==> src/rtl/alu_pkg.sv <==
// Shared ALU definitions: divider state encoding, result width and the
// divide-by-zero quotient pattern, plus a magnitude helper for signed operands.
package alu_pkg;

  localparam int WIDTH = 32;

  localparam logic [WIDTH-1:0] DIV_ZERO_Q = 32'hFFFF_FFFF;

  typedef enum logic [1:0] {
    IDLE,
    RUN,
    FIX,
    DONE
  } state_t;

  // Two's-complement magnitude; only applied when the operand is treated as signed.
  function automatic logic [WIDTH-1:0] magnitude(input logic [WIDTH-1:0] v,
                                                 input logic             isSigned);
    return (isSigned && v[WIDTH-1]) ? (~v + WIDTH'(1)) : v;
  endfunction

endpackage

==> src/rtl/alu_div_step.sv <==
// One restoring-division iteration: shift {rem, q} left, trial-subtract the
// divisor by invert-and-add, and keep the difference only when it does not borrow.
module alu_div_step
  import alu_pkg::*;
(
  input  logic [WIDTH-1:0] i_rem,
  input  logic [WIDTH-1:0] i_q,
  input  logic [WIDTH-1:0] i_dvs,
  output logic [WIDTH-1:0] o_rem,
  output logic [WIDTH-1:0] o_q,
  output logic             o_borrow
);

  logic [WIDTH:0]   w_remShift;
  logic [WIDTH+1:0] w_trial;
  logic             w_unusedTop;

  // The shifted remainder can reach 33 bits, so the trial runs one bit wider
  // and the top carry decides; a kept difference is below the divisor and fits WIDTH bits.
  assign w_remShift  = {i_rem, i_q[WIDTH-1]};
  assign w_trial     = {1'b0, w_remShift} + {1'b0, ~{1'b0, i_dvs}} + (WIDTH+2)'(1);
  assign o_borrow    = ~w_trial[WIDTH+1];
  assign w_unusedTop = w_trial[WIDTH];

  assign o_rem = o_borrow ? w_remShift[WIDTH-1:0] : w_trial[WIDTH-1:0];
  assign o_q   = {i_q[WIDTH-2:0], ~o_borrow};

endmodule

==> src/rtl/alu_div32_seq.sv <==
// Multi-cycle 32-bit restoring divider: one quotient bit per cycle, signed
// operands handled by dividing magnitudes and fixing signs in a final cycle.
module alu_div32_seq
  import alu_pkg::*;
#(
  parameter int WIDTH_P = WIDTH,
  parameter int CNT_W   = 6
) (
  input  logic               clk,
  input  logic               rst_n,
  input  logic               in_valid,
  output logic               in_ready,
  input  logic [WIDTH_P-1:0] dividend,
  input  logic [WIDTH_P-1:0] divisor,
  input  logic               is_signed,
  output logic               out_valid,
  input  logic               out_ready,
  output logic [WIDTH_P-1:0] quotient,
  output logic [WIDTH_P-1:0] remainder,
  output logic               div_by_zero
);

  state_t             r_state;
  logic [WIDTH-1:0]   r_rem;
  logic [WIDTH-1:0]   r_q;
  logic [WIDTH-1:0]   r_dvs;
  logic [CNT_W-1:0]   r_cnt;
  logic               r_qSign;
  logic               r_rSign;
  logic               r_inReady;
  logic               r_outValid;
  logic [WIDTH-1:0]   r_quotient;
  logic [WIDTH-1:0]   r_remainder;
  logic               r_dbz;

  logic [WIDTH-1:0]   w_nextRem;
  logic [WIDTH-1:0]   w_nextQ;
  logic               w_unusedBorrow;

  alu_div_step u_step (
    .i_rem    (r_rem),
    .i_q      (r_q),
    .i_dvs    (r_dvs),
    .o_rem    (w_nextRem),
    .o_q      (w_nextQ),
    .o_borrow (w_unusedBorrow)
  );

  always_ff @(posedge clk) begin
    if (!rst_n) begin
      r_state     <= IDLE;
      r_rem       <= '0;
      r_q         <= '0;
      r_dvs       <= '0;
      r_cnt       <= '0;
      r_qSign     <= 1'b0;
      r_rSign     <= 1'b0;
      r_inReady   <= 1'b1;
      r_outValid  <= 1'b0;
      r_quotient  <= '0;
      r_remainder <= '0;
      r_dbz       <= 1'b0;
    end else begin
      case (r_state)
        IDLE: begin
          if (in_valid && r_inReady) begin
            r_inReady <= 1'b0;
            if (divisor == '0) begin
              // Zero divisor skips iteration and reports the raw dividend.
              r_quotient  <= DIV_ZERO_Q;
              r_remainder <= dividend;
              r_dbz       <= 1'b1;
              r_outValid  <= 1'b1;
              r_state     <= DONE;
            end else begin
              r_q     <= magnitude(dividend, is_signed);
              r_dvs   <= magnitude(divisor, is_signed);
              r_qSign <= is_signed & (dividend[WIDTH-1] ^ divisor[WIDTH-1]);
              r_rSign <= is_signed & dividend[WIDTH-1];
              r_rem   <= '0;
              r_cnt   <= CNT_W'(WIDTH);
              r_dbz   <= 1'b0;
              r_state <= RUN;
            end
          end
        end
        RUN: begin
          r_rem <= w_nextRem;
          r_q   <= w_nextQ;
          r_cnt <= r_cnt - CNT_W'(1);
          if (r_cnt == CNT_W'(1)) begin
            r_state <= FIX;
          end
        end
        FIX: begin
          r_quotient  <= r_qSign ? (~r_q + WIDTH'(1)) : r_q;
          r_remainder <= r_rSign ? (~r_rem + WIDTH'(1)) : r_rem;
          r_outValid  <= 1'b1;
          r_state     <= DONE;
        end
        DONE: begin
          if (out_ready) begin
            r_outValid <= 1'b0;
            r_inReady  <= 1'b1;
            r_state    <= IDLE;
          end
        end
        default: begin
          r_state <= IDLE;
        end
      endcase
    end
  end

  assign in_ready    = r_inReady;
  assign out_valid   = r_outValid;
  assign quotient    = r_quotient;
  assign remainder   = r_remainder;
  assign div_by_zero = r_dbz;

endmodule

==> config.mk <==
export PLATFORM = asap7
export DESIGN_NAME = alu_div32_seq
export DESIGN_NICKNAME = d
export VERILOG_FILES = /design/src/rtl/alu_pkg.sv /design/src/rtl/alu_div_step.sv /design/src/rtl/alu_div32_seq.sv
export SDC_FILE = /design/constraint.sdc
export NUM_CORES = 1
export LEC_CHECK = 0
export BUFFER_PORTS_ARGS = -buffer_cell BUFx4_ASAP7_75t_R
export CAP_MARGIN = 30
export CORE_MARGIN = 1
export CORE_UTILIZATION = 45
export CORNER = BC
export DETAILED_ROUTE_END_ITERATION = 16
export PLACE_DENSITY = 0.74
export SETUP_SLACK_MARGIN = 2.0
export SLEW_MARGIN = 30
export SYNTH_ARGS = -nofsm -noshare
export SYNTH_HDL_FRONTEND = slang
export SYNTH_SLANG_ARGS = --single-unit
==> constraint.sdc <==
# times in ps, capacitances in fF
create_clock -name clk -period 340 [get_ports clk]
set_input_delay 51 -clock clk [delete_from_list [all_inputs] [get_ports clk]]
set_output_delay 51 -clock clk [all_outputs]
set_load 2 [all_outputs]
==> asap7_excerpts/config.mk <==
# From asap7/config.mk (excerpt)
# A value set with ?= is a default, which the design's own settings replace.
export DONT_USE_CELLS          = *x1p*_ASAP7* *xp*_ASAP7*
export DONT_USE_CELLS          += SDF* ICG*
export MIN_ROUTING_LAYER       ?= M2
export MIN_CLK_ROUTING_LAYER   ?= M4
export MAX_ROUTING_LAYER       ?= M7
==> asap7_excerpts/tech.lef <==
# From asap7/lef/asap7_tech_1x_201209.lef (excerpt)
LAYER M2
  TYPE ROUTING ;
  DIRECTION HORIZONTAL ;
  WIDTH 0.018 ;
  PITCH 0.045 0.036 ;
END M2
LAYER M3
  TYPE ROUTING ;
  DIRECTION VERTICAL ;
  PITCH 0.036 ;
  WIDTH 0.018 ;
END M3
LAYER M4
  TYPE ROUTING ;
  DIRECTION HORIZONTAL ;
  PITCH 0.048 ;
  WIDTH 0.024 ;
END M4
LAYER M5
  TYPE ROUTING ;
  DIRECTION VERTICAL ;
  PITCH 0.048 ;
  WIDTH 0.024 ;
END M5
LAYER M6
  TYPE ROUTING ;
  DIRECTION HORIZONTAL ;
  PITCH 0.064 ;
  WIDTH 0.032 ;
END M6
LAYER M7
  TYPE ROUTING ;
  DIRECTION VERTICAL ;
  PITCH 0.064 ;
  WIDTH 0.032 ;
  TYPE ROUTING ;
  DIRECTION VERTICAL ;
END M7
# From asap7/lef/asap7sc7p5t_28_R_1x_220121a.lef (excerpt)
SITE asap7sc7p5t
  CLASS CORE ;
  SIZE 0.054 BY 0.270 ;
END asap7sc7p5t
==> asap7_excerpts/setRC.tcl <==
# From asap7/setRC.tcl (excerpt)
# Resistance in kohm and capacitance in fF, per um of wire. Final timing uses extracted values instead.
set_layer_rc -layer M2 -resistance 4.62311E-02 -capacitance 1.84542E-01
set_layer_rc -layer M3 -resistance 3.63251E-02 -capacitance 1.53955E-01
set_layer_rc -layer M4 -resistance 2.03083E-02 -capacitance 1.89434E-01
set_layer_rc -layer M5 -resistance 1.93005E-02 -capacitance 1.71593E-01
set_layer_rc -layer M6 -resistance 1.18619E-02 -capacitance 1.76146E-01
set_layer_rc -layer M7 -resistance 1.25311E-02 -capacitance 1.47030E-01
set_wire_rc -signal -resistance 3.23151E-02 -capacitance 1.73323E-01
set_wire_rc -clock -resistance 5.13971E-02 -capacitance 1.44549E-01
==> asap7_excerpts/cells.lib <==
/* Parts of the Liberty data used for synthesis and timing (excerpt, values as in the source).
   Cells: for some kinds of gate, the type with the most total area after synthesis of the first
   run. It also covers part of the worst setup path after layout of the first run. Delay tables are
   given for some arcs of that path. Where several tables fit an arc's edges, the slowest sets its
   delay; tables that set no delay on this path are left out. All files have the units and
   conditions of the first. Everything else is left out. */
/* asap7/lib/NLDM/asap7sc7p5t_OA_RVT_FF_nldm_211120.lib.gz */
library (asap7sc7p5t_OA_RVT_FF_nldm_211120) {
  delay_model : table_lookup;
  capacitive_load_unit (1,ff);
  leakage_power_unit : "1pW";
  time_unit : "1ps";
  voltage_unit : "1V";
  nom_temperature : 0;
  nom_voltage : 0.77;
  operating_conditions (PVT_0P77V_0C) {
    process : 1;
    temperature : 0;
    voltage : 0.77;
  }
  lu_table_template (delay_template_7x7_x1) {
    variable_1 : input_net_transition;
    variable_2 : total_output_net_capacitance;
  }
  cell (OA211x2_ASAP7_75t_R) {
    area : 0.11664;
    leakage_power () {
      value : 109.87;
    }
    pin (Y) {
      direction : output;
      function : "(A1 * B * C) + (A2 * B * C)";
    }
    pin (A1) {
      direction : input;
      capacitance : 0.541166;
      rise_capacitance : 0.536639;
      fall_capacitance : 0.541166;
    }
    pin (A2) {
      direction : input;
      capacitance : 0.570419;
      rise_capacitance : 0.570067;
      fall_capacitance : 0.570419;
    }
    pin (B) {
      direction : input;
      capacitance : 0.437017;
      rise_capacitance : 0.437017;
      fall_capacitance : 0.430291;
    }
    pin (C) {
      direction : input;
      capacitance : 0.447261;
      rise_capacitance : 0.447261;
      fall_capacitance : 0.439142;
    }
  }
  cell (OA31x2_ASAP7_75t_R) {
    area : 0.2187;
    pin (Y) {
      direction : output;
      function : "(A1 * B1) + (A2 * B1) + (A3 * B1)";
      timing () {
        related_pin : "B1";
        timing_sense : positive_unate;
        timing_type : combinational;
        when : "(A1 * !A2 * !A3)";
        cell_rise (delay_template_7x7_x1) {
          index_1 ("5, 10, 20, 40, 80, 160, 320");
          index_2 ("1.44, 2.88, 5.76, 11.52, 23.04, 46.08, 92.16");
          values ( \
            "21.1732, 23.9734, 28.6372, 36.8677, 52.3754, 82.9106, 143.769", \
            "22.1889, 24.9724, 29.6398, 37.8646, 53.389, 83.9265, 144.787", \
            "24.14, 26.9231, 31.5697, 39.7999, 55.3091, 85.8417, 146.699", \
            "27.4913, 30.3226, 35.0214, 43.2671, 58.7556, 89.3199, 150.182", \
            "32.5145, 35.4363, 40.1835, 48.5092, 64.1381, 94.7902, 155.6", \
            "39.0744, 42.1558, 47.0761, 55.4697, 71.1011, 101.721, 162.938", \
            "46.1471, 49.5846, 54.809, 63.4567, 79.2549, 109.869, 170.836" \
          );
        }
      }
    }
    pin (A1) {
      direction : input;
      capacitance : 0.976859;
      rise_capacitance : 0.958731;
      fall_capacitance : 0.976859;
    }
    pin (A2) {
      direction : input;
      capacitance : 0.981166;
      rise_capacitance : 0.965254;
      fall_capacitance : 0.981166;
    }
    pin (A3) {
      direction : input;
      capacitance : 1.15869;
      rise_capacitance : 1.15869;
      fall_capacitance : 1.1571;
    }
    pin (B1) {
      direction : input;
      capacitance : 0.556164;
      rise_capacitance : 0.556164;
      fall_capacitance : 0.54864;
    }
  }
}
/* asap7/lib/NLDM/asap7sc7p5t_SIMPLE_RVT_FF_nldm_211120.lib.gz */
library (asap7sc7p5t_SIMPLE_RVT_FF_nldm_250407) {
  lu_table_template (delay_template_7x7) {
    variable_1 : input_net_transition;
    variable_2 : total_output_net_capacitance;
  }
  cell (AND4x1_ASAP7_75t_R) {
    area : 0.10206;
    pin (Y) {
      direction : output;
      function : "(A * B * C * D)";
      timing () {
        related_pin : "C";
        timing_sense : positive_unate;
        timing_type : combinational;
        cell_rise (delay_template_7x7) {
          index_1 ("5, 10, 20, 40, 80, 160, 320");
          index_2 ("0.72, 1.44, 2.88, 5.76, 11.52, 23.04, 46.08");
          values ( \
            "21.228, 24.1138, 28.9572, 37.3467, 52.886, 83.1932, 143.601", \
            "21.9798, 24.868, 29.7015, 38.0986, 53.6316, 83.9564, 144.355", \
            "23.4164, 26.2972, 31.1271, 39.5331, 55.0666, 85.3881, 145.799", \
            "25.615, 28.5882, 33.5261, 42.048, 57.6613, 87.979, 148.364", \
            "29.1102, 32.1489, 37.1619, 45.7675, 61.5482, 92.0354, 152.426", \
            "34.3787, 37.5717, 42.7477, 51.4943, 67.2519, 97.8454, 158.496", \
            "41.9928, 45.6135, 51.1884, 60.309, 76.4172, 107.058, 167.746" \
          );
        }
      }
    }
    pin (A) {
      direction : input;
      capacitance : 0.65759;
      rise_capacitance : 0.656388;
      fall_capacitance : 0.65759;
    }
    pin (B) {
      direction : input;
      capacitance : 0.613859;
      rise_capacitance : 0.613859;
      fall_capacitance : 0.603316;
    }
    pin (C) {
      direction : input;
      capacitance : 0.612111;
      rise_capacitance : 0.612111;
      fall_capacitance : 0.600632;
    }
    pin (D) {
      direction : input;
      capacitance : 0.630056;
      rise_capacitance : 0.630056;
      fall_capacitance : 0.617848;
    }
  }
  cell (XNOR2x2_ASAP7_75t_R) {
    area : 0.16038;
    cell_leakage_power : 154.365;
    leakage_power () {
      value : 154.365;
    }
    pin (Y) {
      direction : output;
      function : "(A * B) + (!A * !B)";
      timing () {
        related_pin : "A";
        timing_sense : non_unate;
        timing_type : combinational;
        cell_rise (delay_template_7x7) {
          index_1 ("5, 10, 20, 40, 80, 160, 320");
          index_2 ("1.44, 2.88, 5.76, 11.52, 23.04, 46.08, 92.16");
          values ( \
            "20.7353, 23.0027, 27.0735, 34.8093, 50.057, 80.4482, 141.163", \
            "21.8907, 24.1635, 28.2302, 35.9698, 51.2082, 81.6053, 142.325", \
            "23.9129, 26.1828, 30.26, 37.9975, 53.2424, 83.6396, 144.36", \
            "26.8231, 29.0927, 33.1683, 40.911, 56.1569, 86.5518, 147.274", \
            "31.0096, 33.2846, 37.3655, 45.1078, 60.3724, 90.7595, 151.457", \
            "37.1066, 39.3993, 43.4907, 51.2607, 66.5124, 96.9251, 157.647", \
            "45.9423, 48.2674, 52.3752, 60.1464, 75.4276, 105.762, 166.506" \
          );
        }
      }
    }
    pin (A) {
      direction : input;
      capacitance : 1.08224;
      rise_capacitance : 1.07583;
      fall_capacitance : 1.08224;
    }
    pin (B) {
      direction : input;
      capacitance : 1.01434;
      rise_capacitance : 1.01434;
      fall_capacitance : 0.918217;
    }
  }
}
/* asap7/lib/NLDM/asap7sc7p5t_SEQ_RVT_FF_nldm_220123.lib */
library (asap7sc7p5t_SEQ_RVT_FF_nldm_220123) {
  cell (DFFHQNx1_ASAP7_75t_R) {
    area : 0.2916;
    leakage_power () {
      value : 150.698;
    }
    pin (QN) {
      direction : output;
      function : "IQN";
    }
    pin (CLK) {
      direction : input;
      capacitance : 0.52201;
      rise_capacitance : 0.517449;
      fall_capacitance : 0.52201;
    }
    pin (D) {
      direction : input;
      capacitance : 0.62135;
      rise_capacitance : 0.62135;
      fall_capacitance : 0.619256;
    }
    ff (IQN,IQNN) {
      clocked_on : "CLK";
      next_state : "!D";
    }
  }
}
## Yosys cells after proc, flatten, opt, wreduce, memory -nomap -nowiden

Index checks and enable logic that the tools add are counted.

| operators by class | value |
|---|---|
| add/subtract/negate cells | 7 |
| equal/unequal tests | 9 |
| multiplexer cells | 33 |
| bitwise logic cells | 9 |
| reductions and logical operators | 16 |

Operators with widths:

| kind | count |
|---|---|
| 2-to-1 mux 32 bit | 13 |
| one-hot mux 32 bit (2 select lines) | 4 |
| adder 32 x 1 -> 32 bit (second input constant) | 4 |
| NOT 32 bit | 4 |
| adder 33 x 33 -> 34 bit | 1 |
| adder 34 x 1 -> 34 bit (second input constant) | 1 |
| NOT 32 -> 33 bit | 1 |
| zero test 32 bit | 1 |
| AND reduction 3 bit | 5 |
| 2-to-1 mux 6 bit | 2 |
| one-hot mux 6 bit (2 select lines) | 1 |
| != test 2 bit (second input constant) | 5 |
| 2-to-1 mux 2 bit | 4 |
| one-hot mux 2 bit (4 select lines) | 1 |
| == test 6 x 1 -> 1 bit (second input constant) | 1 |
| 2-to-1 mux 1 bit | 6 |
| nonzero test 2 bit | 3 |
| subtractor 6 x 1 -> 6 bit (second input constant) | 1 |
| == test 2 bit (second input constant) | 2 |
| AND reduction 4 bit | 1 |
| logical AND 1 bit | 3 |
| one-hot mux 1 bit (3 select lines) | 1 |
| nonzero test 3 bit | 1 |
| AND 1 bit | 2 |
| 6 further kinds | 6 |

| word-level totals | value |
|---|---|
| bits in registers | 173 |
| input port bits | 69 |
| output and inout bits | 67 |

## Longest topological paths before layout

Gate-level depths: netlist of the first run.

| logic depth | value |
|---|---|
| word-level depth | 6 |
| mapped depth | 14 |
| mapped depth without buffers | 13 |

## Modules after synthesis

Synthesis of the first run repeated with hierarchy kept, for this count alone.

| second synthesis, totals | value |
|---|---|
| cells, all modules | 1753 |
| area total of the unflattened synthesis | 209.106 µm² |

By module, submodules not included:

| module | times used | cells each | area an instance (µm²) | sequential area each (µm²) |
|---|---|---|---|---|
| alu_div32_seq | 1 | 1309 | 161.182 | 50.447 |
| alu_div_step | 1 | 444 | 47.924 | 0.000 |

## Worst setup path before layout of the first run

OpenSTA, ideal clock, no wires.

| path | value |
|---|---|
| kind | input-to-reg |
| start | in divisor[4] |
| end | reg r_quotient[25], in the netlist quotient[25] |
| library setup time | 15.1 ps |
| data arrival time | 346.2 ps |
| data required time | 324.9 ps |
| setup slack | -21.2 ps |
| cell stages on the path | 11 |
| cell sequence | OR5x1 OR5x1 OR4x1 OR3x2 OR4x1 AND3x2 NOR2x1 BUFx2 BUFx3 OA21x2 OA21x2 |

| between the ends | value |
|---|---|
| longest elaborated chain between the ends | 3 |

Ends and longest elaborated chain:

| element | line | source |
|---|---|---|
| start: declaration | alu_div32_seq.sv:14 | `input logic [WIDTH_P-1:0] divisor,` |
| zero test 32 bit | alu_div32_seq.sv:68 | `if (divisor == '0) begin` |
| != test 2 bit (no line) | n/a |  |
| AND reduction 3 bit (no line) | n/a |  |
| end signal: assignment | alu_div32_seq.sv:96 | `r_quotient <= r_qSign ? (~r_q + WIDTH'(1)) : r_q;` |
| end: declaration | alu_div32_seq.sv:32 | `logic [WIDTH-1:0] r_quotient;` |

Every way passes these cells.
A chain may end at the register's enable or synchronous reset.

## Worst setup path in the final report of the first run

| path | value |
|---|---|
| start | reg r_rem[3] |
| end | reg r_rem[13] |

| between the ends | value |
|---|---|
| longest elaborated chain between the ends | 4 |

Ends and longest elaborated chain:

| element | line | source |
|---|---|---|
| start: declaration | alu_div32_seq.sv:24 | `logic [WIDTH-1:0] r_rem;` |
| start signal: assignment | alu_div32_seq.sv:88 | `r_rem <= w_nextRem;` |
| adder 33 x 33 -> 34 bit | alu_div_step.sv:21 | `assign w_trial = {1'b0, w_remShift} + {1'b0, ~{1'b0, i_dvs}} + (WIDTH+2)'(1);` |
| adder 34 x 1 -> 34 bit | alu_div_step.sv:21 |  |
| 2-to-1 mux 32 bit | alu_div_step.sv:25 | `assign o_rem = o_borrow ? w_remShift[WIDTH-1:0] : w_trial[WIDTH-1:0];` |
| one-hot mux 32 bit (2 select lines) | alu_div32_seq.sv:64 | `case (r_state)` |

Every way passes these cells.

## The excerpt's cells in the synthesized netlist of the first run

Instances and area:

| cell | count | area (µm²) |
|---|---|---|
| DFFHQNx1 | 173 | 50.447 |
| XNOR2x2 | 153 | 24.538 |
| OA211x2 | 117 | 13.647 |
| AND4x1 | 21 | 2.143 |
| OA31x2 | 4 | 0.875 |
| other types (34) | 1047 | 99.319 |
| total | 1515 | 190.969 |

## Slew, load and delay along the final worst setup path of the first run

Loads are pin plus wire capacitance. Wire resistance can move a delay away from a plain table lookup.

| launch | value |
|---|---|
| kind | reg-to-reg |
| clock arrival at the launching flip-flop | 63.1 ps |

Arcs:

| cell | timing arc | transitions | input wire delay (ps) | slew at the input (ps) | load (fF) | arc delay (ps) | output arrival (ps) |
|---|---|---|---|---|---|---|---|
| DFFHQNx2 | CLK->QN | rise->fall | 0.0 | 13.1 | 3.88 | 48.5 | 111.6 |
| XNOR2x2 | A->Y | fall->rise | 0.5 | 24.4 | 2.36 | 25.9 | 138.0 |
| AND4x1 | C->Y | rise->rise | 0.2 | 11.8 | 1.12 | 23.8 | 162.0 |
| OA31x2 | B1->Y | rise->rise | 0.2 | 12.8 | 2.17 | 23.9 | 186.2 |
| OA211x2 | A1->Y | rise->rise | 0.6 | 12.3 | 0.86 | 20.3 | 207.0 |
| OR3x1 | A->Y | rise->rise | 0.1 | 8.3 | 1.64 | 13.5 | 220.6 |
| AO221x2 | B2->Y | rise->rise | 0.2 | 12.4 | 3.12 | 25.2 | 245.9 |
| AND4x1 | A->Y | rise->rise | 0.7 | 16.4 | 1.52 | 25.0 | 271.6 |
| OA211x2 | A1->Y | rise->rise | 0.2 | 15.3 | 9.59 | 34.5 | 306.3 |
| BUFx3 | A->Y | rise->rise | 2.3 | 36.5 | 4.23 | 21.7 | 330.3 |
| OA21x2 | A2->Y | rise->rise | 0.2 | 12.7 | 1.09 | 16.7 | 347.2 |
| XNOR2x2 | B->Y | rise->fall | 0.1 | 9.0 | 1.18 | 25.0 | 372.3 |
| OAI22x1 | B1->Y | fall->rise | 0.1 | 7.9 | 0.76 | 9.9 | 382.3 |

| end of the path | value |
|---|---|
| data arrival time | 382.4 ps |
| data required time | 389.6 ps |
| setup slack | 7.2 ps |

==> results.md, run 1 <==
- First-pass GRT wire length: 6440 µm
- Flops & latches, synth: 173
- Global-route M2 utilization: 22.8%
- Die Height: 22.6 µm
- Register area: 50.5 µm²
- Clock Latency Late Sink: 65 ps
- Hold/Removal Path Class: in2reg
- Post-synthesis cell area: 191 µm²
- Crit Path Max Fanout: 7
- Max H-tree Level: 4
- RSZ-0062 raised after global routing: false
- Syn Nets: 1585
- Cts bufs inserted: 17
- Sequential element share of the synthesized area: 26.4%
- Max-slew headroom: 61.4%
- PnR worst setup slack: 7.25 ps
- Share of cells above drive strength 1: 49.7%
- GR Util M3: 19.8%
- Remaining DRCs: 0
- DRT Wirelength: 4150 µm
- Pre-CTS setup slack: -31.0 ps
- M4 usage: 2.20%
- Post-DR wirelength/cell: 2.24 µm
- Asr flop ratio synth: 0%
- All-Layer GR Usage: 9.67%
- DR pass1 iterations: 4
- CTS clk-pin slew, worst paths: 14 ps
- Area Overhead vs Synth: 14.9%
- # setup viols final: 0
- CP arrival: 382 ps
- I/O pin total: 136
- Type of origin of the critical path: flop
- F_max: 3.01 GHz
- Initial Util: 45.2%
- Core Area: 422 µm²
- Post-route ant nets: 0
- Remaining global-route overflow: 0
- Final hold viol count: 0
- Multi-input gate area: 126 µm²
- Root buf cell: BUFx4
- Clk buf depth: 2
- Peak VDD IR: 8580 µV
- Die area: 511 µm²
- Hold buffers post-CTS: 0
- Max-slew violations: 0
- Vias in the first global route: 12.9k
- Final min period: 333 ps
- Critical Path RT: 390 ps
- PD cells: 26200 nW/µm²
- Tcrit/Tclk final: 97.9%
- Fin Clk Skew: 4.99 ps
- Max-cap violations: 0
- Fillers: 2078
- Crit end category: flop
- Most common cell after layout, fill and taps aside: DFFHQNx1
- Vias per cell: 7.65
- CTS tree: done
- Fin Setup TNS: 0 ps
- Commonest non-fill, non-tap cells in the layout: DFFHQNx1, XNOR2x2, INVx1, BUFx4, AO21x1
- Largest net degree at the start of global routing: 63
- Post-Syn Instances: 1515
- N_diodes: 0
- Syn Area/Cell: 0.126 µm²
- Die width: 22.6 µm
- Port Buffers: 135
- Synth Flop Type: DFFHQNx1
- Distinct cells, synth: 39
- Actual slew at the worst max-slew pin: 123 ps
- Crit path kind: reg2reg
- Ys Warns: 1
- Final net count: 1752
- Final Wtd Congestion: 0.584
- CTS sink count: 173
- Starting DRT DRC Count: 314
- Status: finished clean
- Lkg Pwr: 160 nW
- Total number of vias: 14.1k
- Row cnt: 76
- Post-DP HPWL: 3280 µm
- Busiest layer in global routing: M2
- Setup slack, reg-to-reg: 7 ps
registers in the layout, summed over array words and instances, names as in the netlist:
signal / cells
remainder: 32
r_rem: 32
r_state: 2
r_rSign: 1
div_by_zero: 1
r_q: 32
quotient: 32
r_cnt: 6
r_dvs: 32
r_qSign: 1
out_valid: 1
in_ready: 1
cells in the mapped netlist (all sizes together) (7+ instances only):
cell type | count | share of area, %
OR3 | 59 | 2.7
AO21 | 126 | 5.8
XNOR2 | 153 | 13
AOI221 | 13 | 1.4
AOI21 | 14 | 0.86
DFFHQN | 173 | 26
AO221 | 7 | 0.53
INV | 144 | 3.3
MAJ | 17 | 1.2
BUF | 114 | 4.4
NOR2 | 18 | 0.82
AND2 | 74 | 3.4
OA211 | 117 | 7.1
OAI21 | 20 | 1.2
XOR2 | 39 | 3.3
AOI211 | 45 | 4.1
OR4 | 7 | 0.37
NAND2 | 105 | 4.8
OAI22 | 31 | 2.4
AND4 | 21 | 1.1
AND3 | 56 | 2.6
OA21 | 109 | 5.8
OR2 | 21 | 0.96
AO32 | 8 | 0.49
through the flow:
stage | instances | utilization (%) | hold slack, ps | power (mW) | instance area [µm²]
after floorplan | 1515 | - | 34.4 | 4.47 | 191
after global placement | 1807 | 50.2 | 35.2 | 4.90 | 212
after detailed placement | 1807 | 50.2 | 35.8 | 4.93 | 212
after CTS | 1840 | 51.8 | 12.5 | 5.70 | 219
after global routing | 1847 | 52.0 | 10.1 | 5.91 | 219
final | 1847 | 52.0 | 14.1 | 5.75 | 219
metal layers:
layer	share of wire (%)	wire, µm
M2	39	1600
M3	49	2040
M4	9.8	407
M5	2.4	100
M6	0	0
M7	0	0
cells by family after synthesis:
family                     count (synthesis)  synth area share (%)
DFF                                      173                  26.4
buffers and inverters                    258                  7.71
AOI/OAI and AO/OA                        505                  31.2
and+or+nand+nor                          369                  17.3
adders and majority gates                 18                  1.28
xor gates and xnor gates                 192                  16.1
report_power, final:
| part | internal [mW] | total (mW) | switching [mW] |
|---|---|---|---|
| registers | 1.01 | 1.17 | 0.156 |
| clock network | 0.442 | 0.777 | 0.335 |
| logic | 2.21 | 3.81 | 1.60 |
| total | 3.67 | 5.75 | 2.09 |
worst max-delay path, stage by stage (launching register included):
cell      delay [ps]
DFFHQNx2          48
XNOR2x2           26
AND4x1            24
OA31x2            24
OA211x2           20
OR3x1             13
AO221x2           25
AND4x1            25
OA211x2           35
BUFx3             22
OA21x2            17
XNOR2x2           25
OAI22x1           10
timing repair:
item	in CTS	in global routing
gates resized for setup	1	3
pin swaps	1	6
cloned	0	1
setup buffers	1	6
setup endpoints to repair	15	26
hold endpoints to repair	0	0
area by class of cell:
| class | instances | area share [%] |
|---|---|---|
| tap | 152 | 2.02 |
| clock buffer | 22 | 2.27 |
| sequential | 173 | 23.0 |
| inverter | 144 | 2.88 |
| multi-input combinational | 1084 | 57.4 |
| clock inverter | 10 | 0.664 |
| timing repair buffer | 262 | 11.8 |
worst paths after layout:
check	depth (start not counted)	start	endpoint
setup reg to reg	12	r_rem[3]	r_rem[13]
hold reg to reg	1	r_rem[31]	r_rem[31]
hold / removal	3	out_ready	r_state[1]
setup / recovery	12	r_rem[3]	r_rem[13]
No activity file was read; power rests on OpenSTA's default activity.
==> inputs of run 2 (changes only) <==
--- a/config.mk
+++ b/config.mk
@@ -12,6 +12,7 @@
 export CORNER = BC
 export DETAILED_ROUTE_END_ITERATION = 16
 export PLACE_DENSITY = 0.74
+export REMOVE_ABC_BUFFERS = 1
 export SETUP_SLACK_MARGIN = 2.0
 export SLEW_MARGIN = 30
 export SYNTH_ARGS = -nofsm -noshare
==> run 2 against run 1 <==
Effect of this change: cell count is 0.16% higher; core utilization decreased by 0.14 points; clock skew is 0.36 ps lower; wire length grew 1.1%; largest cell class unchanged; clock power decreased by 6.4%; global-route usage grew 0.084 points; sequential cell count stayed put.
==> results.md, run 2 (synthesis results as in run 1) <==
- Max-slew headroom: 61.3%
- Share of cells above drive strength 1: 49.5%
- # setup viols final: 0
- Worst R2R Start: r_rem[3]
- Clock Latency Late Sink: 65 ps
- DRT Wirelength: 4190 µm
- Crit path kind: in2reg
- Crit path from: divisor[4]
- First-pass GRT wire length: 6480 µm
- Pint: 3.66 mW
- Commonest non-fill, non-tap cells in the layout: DFFHQNx1, XNOR2x2, INVx1, BUFx4, AO21x1
- Fin Clk Skew: 4.63 ps
- Die area: 511 µm²
- Starting DRT DRC Count: 293
- Core Area: 422 µm²
- PD cells: 26200 nW/µm²
- R2R Path End: r_rem[0]
- Setup slack, reg-to-reg: 8 ps
- CP arrival: 379 ps
- Max-slew violations: 0
- Wire length on M3: 2140 µm
- Sw frac: 36.1%
- M2 wire length: 1600 µm
- Row cnt: 76
- Peak VDD IR: 8410 µV
- Vias per cell: 7.72
- Post-route ant nets: 0
- Final Instance Area: 219 µm²
- Largest net degree at the start of global routing: 61
- Hold/Removal Path Class: in2reg
- CTS tree: done
- Worst r2r path cells: 12
- Die Height: 22.6 µm
- Lkg Pwr: 160 nW
- Vias in the first global route: 12.8k
- Root buf cell: BUFx4
- Crit Path Max Fanout: 29
- Tcrit/Tclk final: 97.8%
- Post-DR wirelength/cell: 2.26 µm
- Min-Delay Startpoint: out_ready
- Post-DP HPWL: 3280 µm
- Initial Util: 45.2%
- DR pass1 iterations: 4
- Most common cell after layout, fill and taps aside: DFFHQNx1
- Final Wtd Congestion: 0.601
- CTS clk-pin slew, worst paths: 15 ps
- Critical Path RT: 387 ps
- CTS sink count: 173
- I/O pin total: 136
- Seq pwr share: 20.5%
- Die width: 22.6 µm
- Max-cap violations: 0
- Actual slew at the worst max-slew pin: 124 ps
- Remaining DRCs: 0
- RSZ-0062 raised after global routing: true
- Cts bufs inserted: 17
- All-Layer GR Usage: 9.76%
- Placed Area: 213 µm²
- Net Sw Power: 2.07 mW
- Port Buffers: 135
- Final min period: 333 ps
- Combinational share of power: 66.8%
- Hold buffers post-CTS: 0
- Max H-tree Level: 4
- Type of origin of the critical path: input port
- Area Overhead vs Synth: 14.6%
- Hold Path Depth: 3
- Final net count: 1755
- Total number of vias: 14.3k
- Remaining global-route overflow: 0
- Clk buf depth: 2
- N_diodes: 0
- Clock share of power: 12.7%
- Final hold viol count: 0
- Crit path to: r_q[4]
- F_max: 3.01 GHz
- Status: finished clean
- M4 wire len: 349 µm
- Fillers: 2070
- Crit end category: flop
- Overall power: 5.72 mW
run 2: routing by layer:
metal | vias up | GRT usage (%)
M1 | 5619 | -
M2 | 7825 | 22.1
M3 | 730 | 20.8
M4 | 113 | 2.10
M5 | 4 | 2.14
M6 | 0 | 0
M7 | - | 0
run 2: final cells by class:
cell class              count  area (µm²)  area share (%)
multi-input cells        1084         126            57.5
clock inverters             6       0.496           0.227
clock buffers              26        5.09            2.33
flip-flops and latches    173        50.4            23.1
well taps                 152        4.43            2.03
repair buffers            265        26.2            12.0
inverters                 144        6.31            2.88
run 2: how the worst min path moves through the flow:
stage                            end  slack [ps]
after floorplan            r_rem[31]          34
after global placement     r_rem[31]          35
after detailed placement   r_rem[31]          35
after CTS                 r_state[1]          11
after global routing      r_state[1]          10
final                     r_state[1]          13
run 2: stage by stage:
step / cells / worst slack (ps) / TNS (ps) / util [%] / hold slack (ps)
after floorplan: 1401 / -220 / -19584 / - / 34.4
final: 1850 / 7.42 / 0 / 51.8 / 13.1
after global placement: 1812 / -47.7 / -5815 / 50.4 / 35.4
after CTS: 1845 / 3.40 / 0 / 51.7 / 11.1
after global routing: 1850 / 0.595 / 0 / 51.8 / 10.5
after detailed placement: 1812 / -50.5 / -5977 / 50.4 / 35.4
run 2: power by group through the flow:
stage | Combinational, mW | Sequential (mW) | Clock [mW]
3_3_place_gp | 3.74 | 1.19 | 0
4_1_cts | 3.78 | 1.17 | 0.731
2_1_floorplan | 3.15 | 1.23 | 0
6_report | 3.83 | 1.17 | 0.727
5_1_grt | 3.95 | 1.18 | 0.755
3_5_place_dp | 3.77 | 1.19 | 0
run 2: timing repair:
action	4_1_cts	5_1_grt
resized for setup	0	3
setup endpoints to repair	20	25
gates cloned	0	1
pin swaps	1	7
setup buffers	1	4
run 2: critical path, stage by stage:
cell      delay [ps]
BUFx4             16
OR5x1             38
OR5x1             44
OR4x1             36
OR3x2             34
OR4x1             38
AND3x2            24
OA21x2            22
BUFx6f            19
OA211x2           34
AOI211x1          11
==> inputs of run 3 (changes only) <==
--- a/config.mk
+++ b/config.mk
@@ -11,7 +11,7 @@
 export CORE_UTILIZATION = 45
 export CORNER = BC
 export DETAILED_ROUTE_END_ITERATION = 16
-export PLACE_DENSITY = 0.74
+export PLACE_DENSITY = 0.73
 export REMOVE_ABC_BUFFERS = 1
 export SETUP_SLACK_MARGIN = 2.0
 export SLEW_MARGIN = 30
==> run 3 against run 2 <==
Effect of this change: sequential share of layout area grew 0.093 points; first-iteration DRC count rose by 37%; register-to-register slack barely moved; cell count fell by 0.54%; clock power down 0.7%; final area shrank 0.40%; non-clock buffer count shrank 10; critical path depth grew 1; sequential power about the same; critical path type is now reg2reg; largest power group unchanged.
==> results.md, run 3 (synthesis results as in run 1) <==
- Post-route insts no fill: 1840
- N_diodes: 0
- I/O pin total: 136
- Die Height: 22.6 µm
- Net Sw Power: 2.06 mW
- Final Wtd Congestion: 0.599
- Seq pwr share: 20.6%
- Placed insts: 1804
- CTS resizes: 0
- Pre-CTS setup slack: -46.2 ps
- CP arrival: 382 ps
- Worst r2r path cells: 12
- CTS tree: done
- Remaining global-route overflow: 0
- Lkg Pwr: 159 nW
- Cts bufs inserted: 17
- Max H-tree Level: 4
- Largest net degree at the start of global routing: 63
- Actual slew at the worst max-slew pin: 181 ps
- Slowest cell on crit path: DFFHQNx1
- Sw frac: 36.1%
- Hold/Removal Path Class: in2reg
- RSZ-0062 raised after global routing: true
- Final hold viol count: 0
- CTS sink count: 173
- Critical Path RT: 389 ps
- Pint: 3.64 mW
- Placed Area: 212 µm²
- Max-slew violations: 0
- Remaining DRCs: 0
- CP bufs+invs: 1
- Row cnt: 76
- Starting DRT DRC Count: 401
- Peak VDD IR: 9390 µV
- Max-cap violations: 0
- Crit end category: flop
- Final net count: 1745
- Share of cells above drive strength 1: 49.2%
- Final Util: 51.6%
- Vias per cell: 7.66
- Die area: 511 µm²
- Die width: 22.6 µm
- Core Area: 422 µm²
- Tcrit/Tclk final: 97.7%
- Port Buffers: 135
- Crit Path Max Fanout: 14
- Crit-path cells: XNOR2x2, AND4x1, OA31x2, OA211x2, OR3x1, AO221x1, AND4x1, OA211x2, BUFx6f, OA21x2, XNOR2x2, OAI22x1
- Initial Util: 45.2%
- Hold Path Depth: 3
- PnR worst setup slack: 7.72 ps
- Total number of vias: 14.1k
- Critical path depth in cells: 12
- First-pass GRT wire length: 6500 µm
- Overall power: 5.69 mW
- Fin Clk Skew: 5.53 ps
- Slowest stage delay, CP: 46 ps
- Hold buffers post-CTS: 0
- Crit-path leading delay family: compound AO/OA/AOI/OAI gates
- Combinational share of power: 66.7%
- Area Overhead vs Synth: 14.1%
- Hold Slack: 13.2 ps
- Crit path kind: reg2reg
- Final min period: 332 ps
- Max-slew headroom: 43.6%
- Clk buf depth: 2
- Fin Setup TNS: 0 ps
- F_max: 3.01 GHz
- DRT Wirelength: 4160 µm
- # setup viols final: 0
- Post-DP HPWL: 3290 µm
- PD cells: 26100 nW/µm²
- Most common cell after layout, fill and taps aside: DFFHQNx1
- Final Instance Area: 218 µm²
- Post-route ant nets: 0
- CTS clk-pin slew, worst paths: 14 ps
- Clock Latency Late Sink: 67 ps
- Fillers: 2145
- Type of origin of the critical path: flop
- Vias in the first global route: 12.8k
- Status: finished clean
- Clock share of power: 12.7%
- All-Layer GR Usage: 9.80%
- Commonest non-fill, non-tap cells in the layout: DFFHQNx1, XNOR2x2, INVx1, BUFx4, AO21x1
- Root buf cell: BUFx4
- DR pass1 iterations: 6
- Post-DR wirelength/cell: 2.26 µm
run 3: changes by cell type in the layout (fill, tap and decap cells not counted), sizes merged:
cell  before  now
BUF      291  281
run 3: power by group through the flow:
stage	registers (mW)	logic (mW)	clock network (mW)
finish	1.17	3.80	0.722
global route	1.18	3.92	0.749
CTS	1.17	3.77	0.725
detailed placement	1.20	3.76	0
global placement	1.20	3.73	0
floorplan	1.23	3.15	0
run 3: worst paths after layout:
check	from	to	slack, ps
worst max-delay path	r_rem[4]	r_rem[11]	8
worst min-delay path	out_ready	r_state[1]	13
worst max register to register	r_rem[4]	r_rem[11]	8
worst min register to register	r_rem[31]	r_rem[31]	36
run 3: final cells by class:
type	count	area, µm²	share of cell area [%]
flip-flops and latches	173	50.4	23.1
multi-input cells	1084	126	57.7
clock buffers	26	5.00	2.29
repair buffers	255	25.4	11.6
well taps	152	4.43	2.03
inverters	144	6.31	2.90
clock inverters	6	0.525	0.241
run 3: worst register-to-register path: stages (launching register included):
cell and delay (ps):
DFFHQNx1 46, XNOR2x2 29, AND4x1 24, OA31x2 25, OA211x2 20, OR3x1 13, AO221x1 24, AND4x1 27
OA211x2 30, BUFx6f 22, OA21x2 20, XNOR2x2 26, OAI22x1 11
run 3: repair_timing:
action	4_1_cts	5_1_grt
setup buffers	1	3
pin swaps	0	6
setup endpoints to repair	2	25
run 3: metal layers:
layer	track usage, %	vias up	wire length (µm)
M7	0	-	0
M6	0	0	0
M5	2.18	0	102
M4	1.72	100	345
M3	20.6	668	2100
M2	22.8	7726	1610
M1	-	5598	-
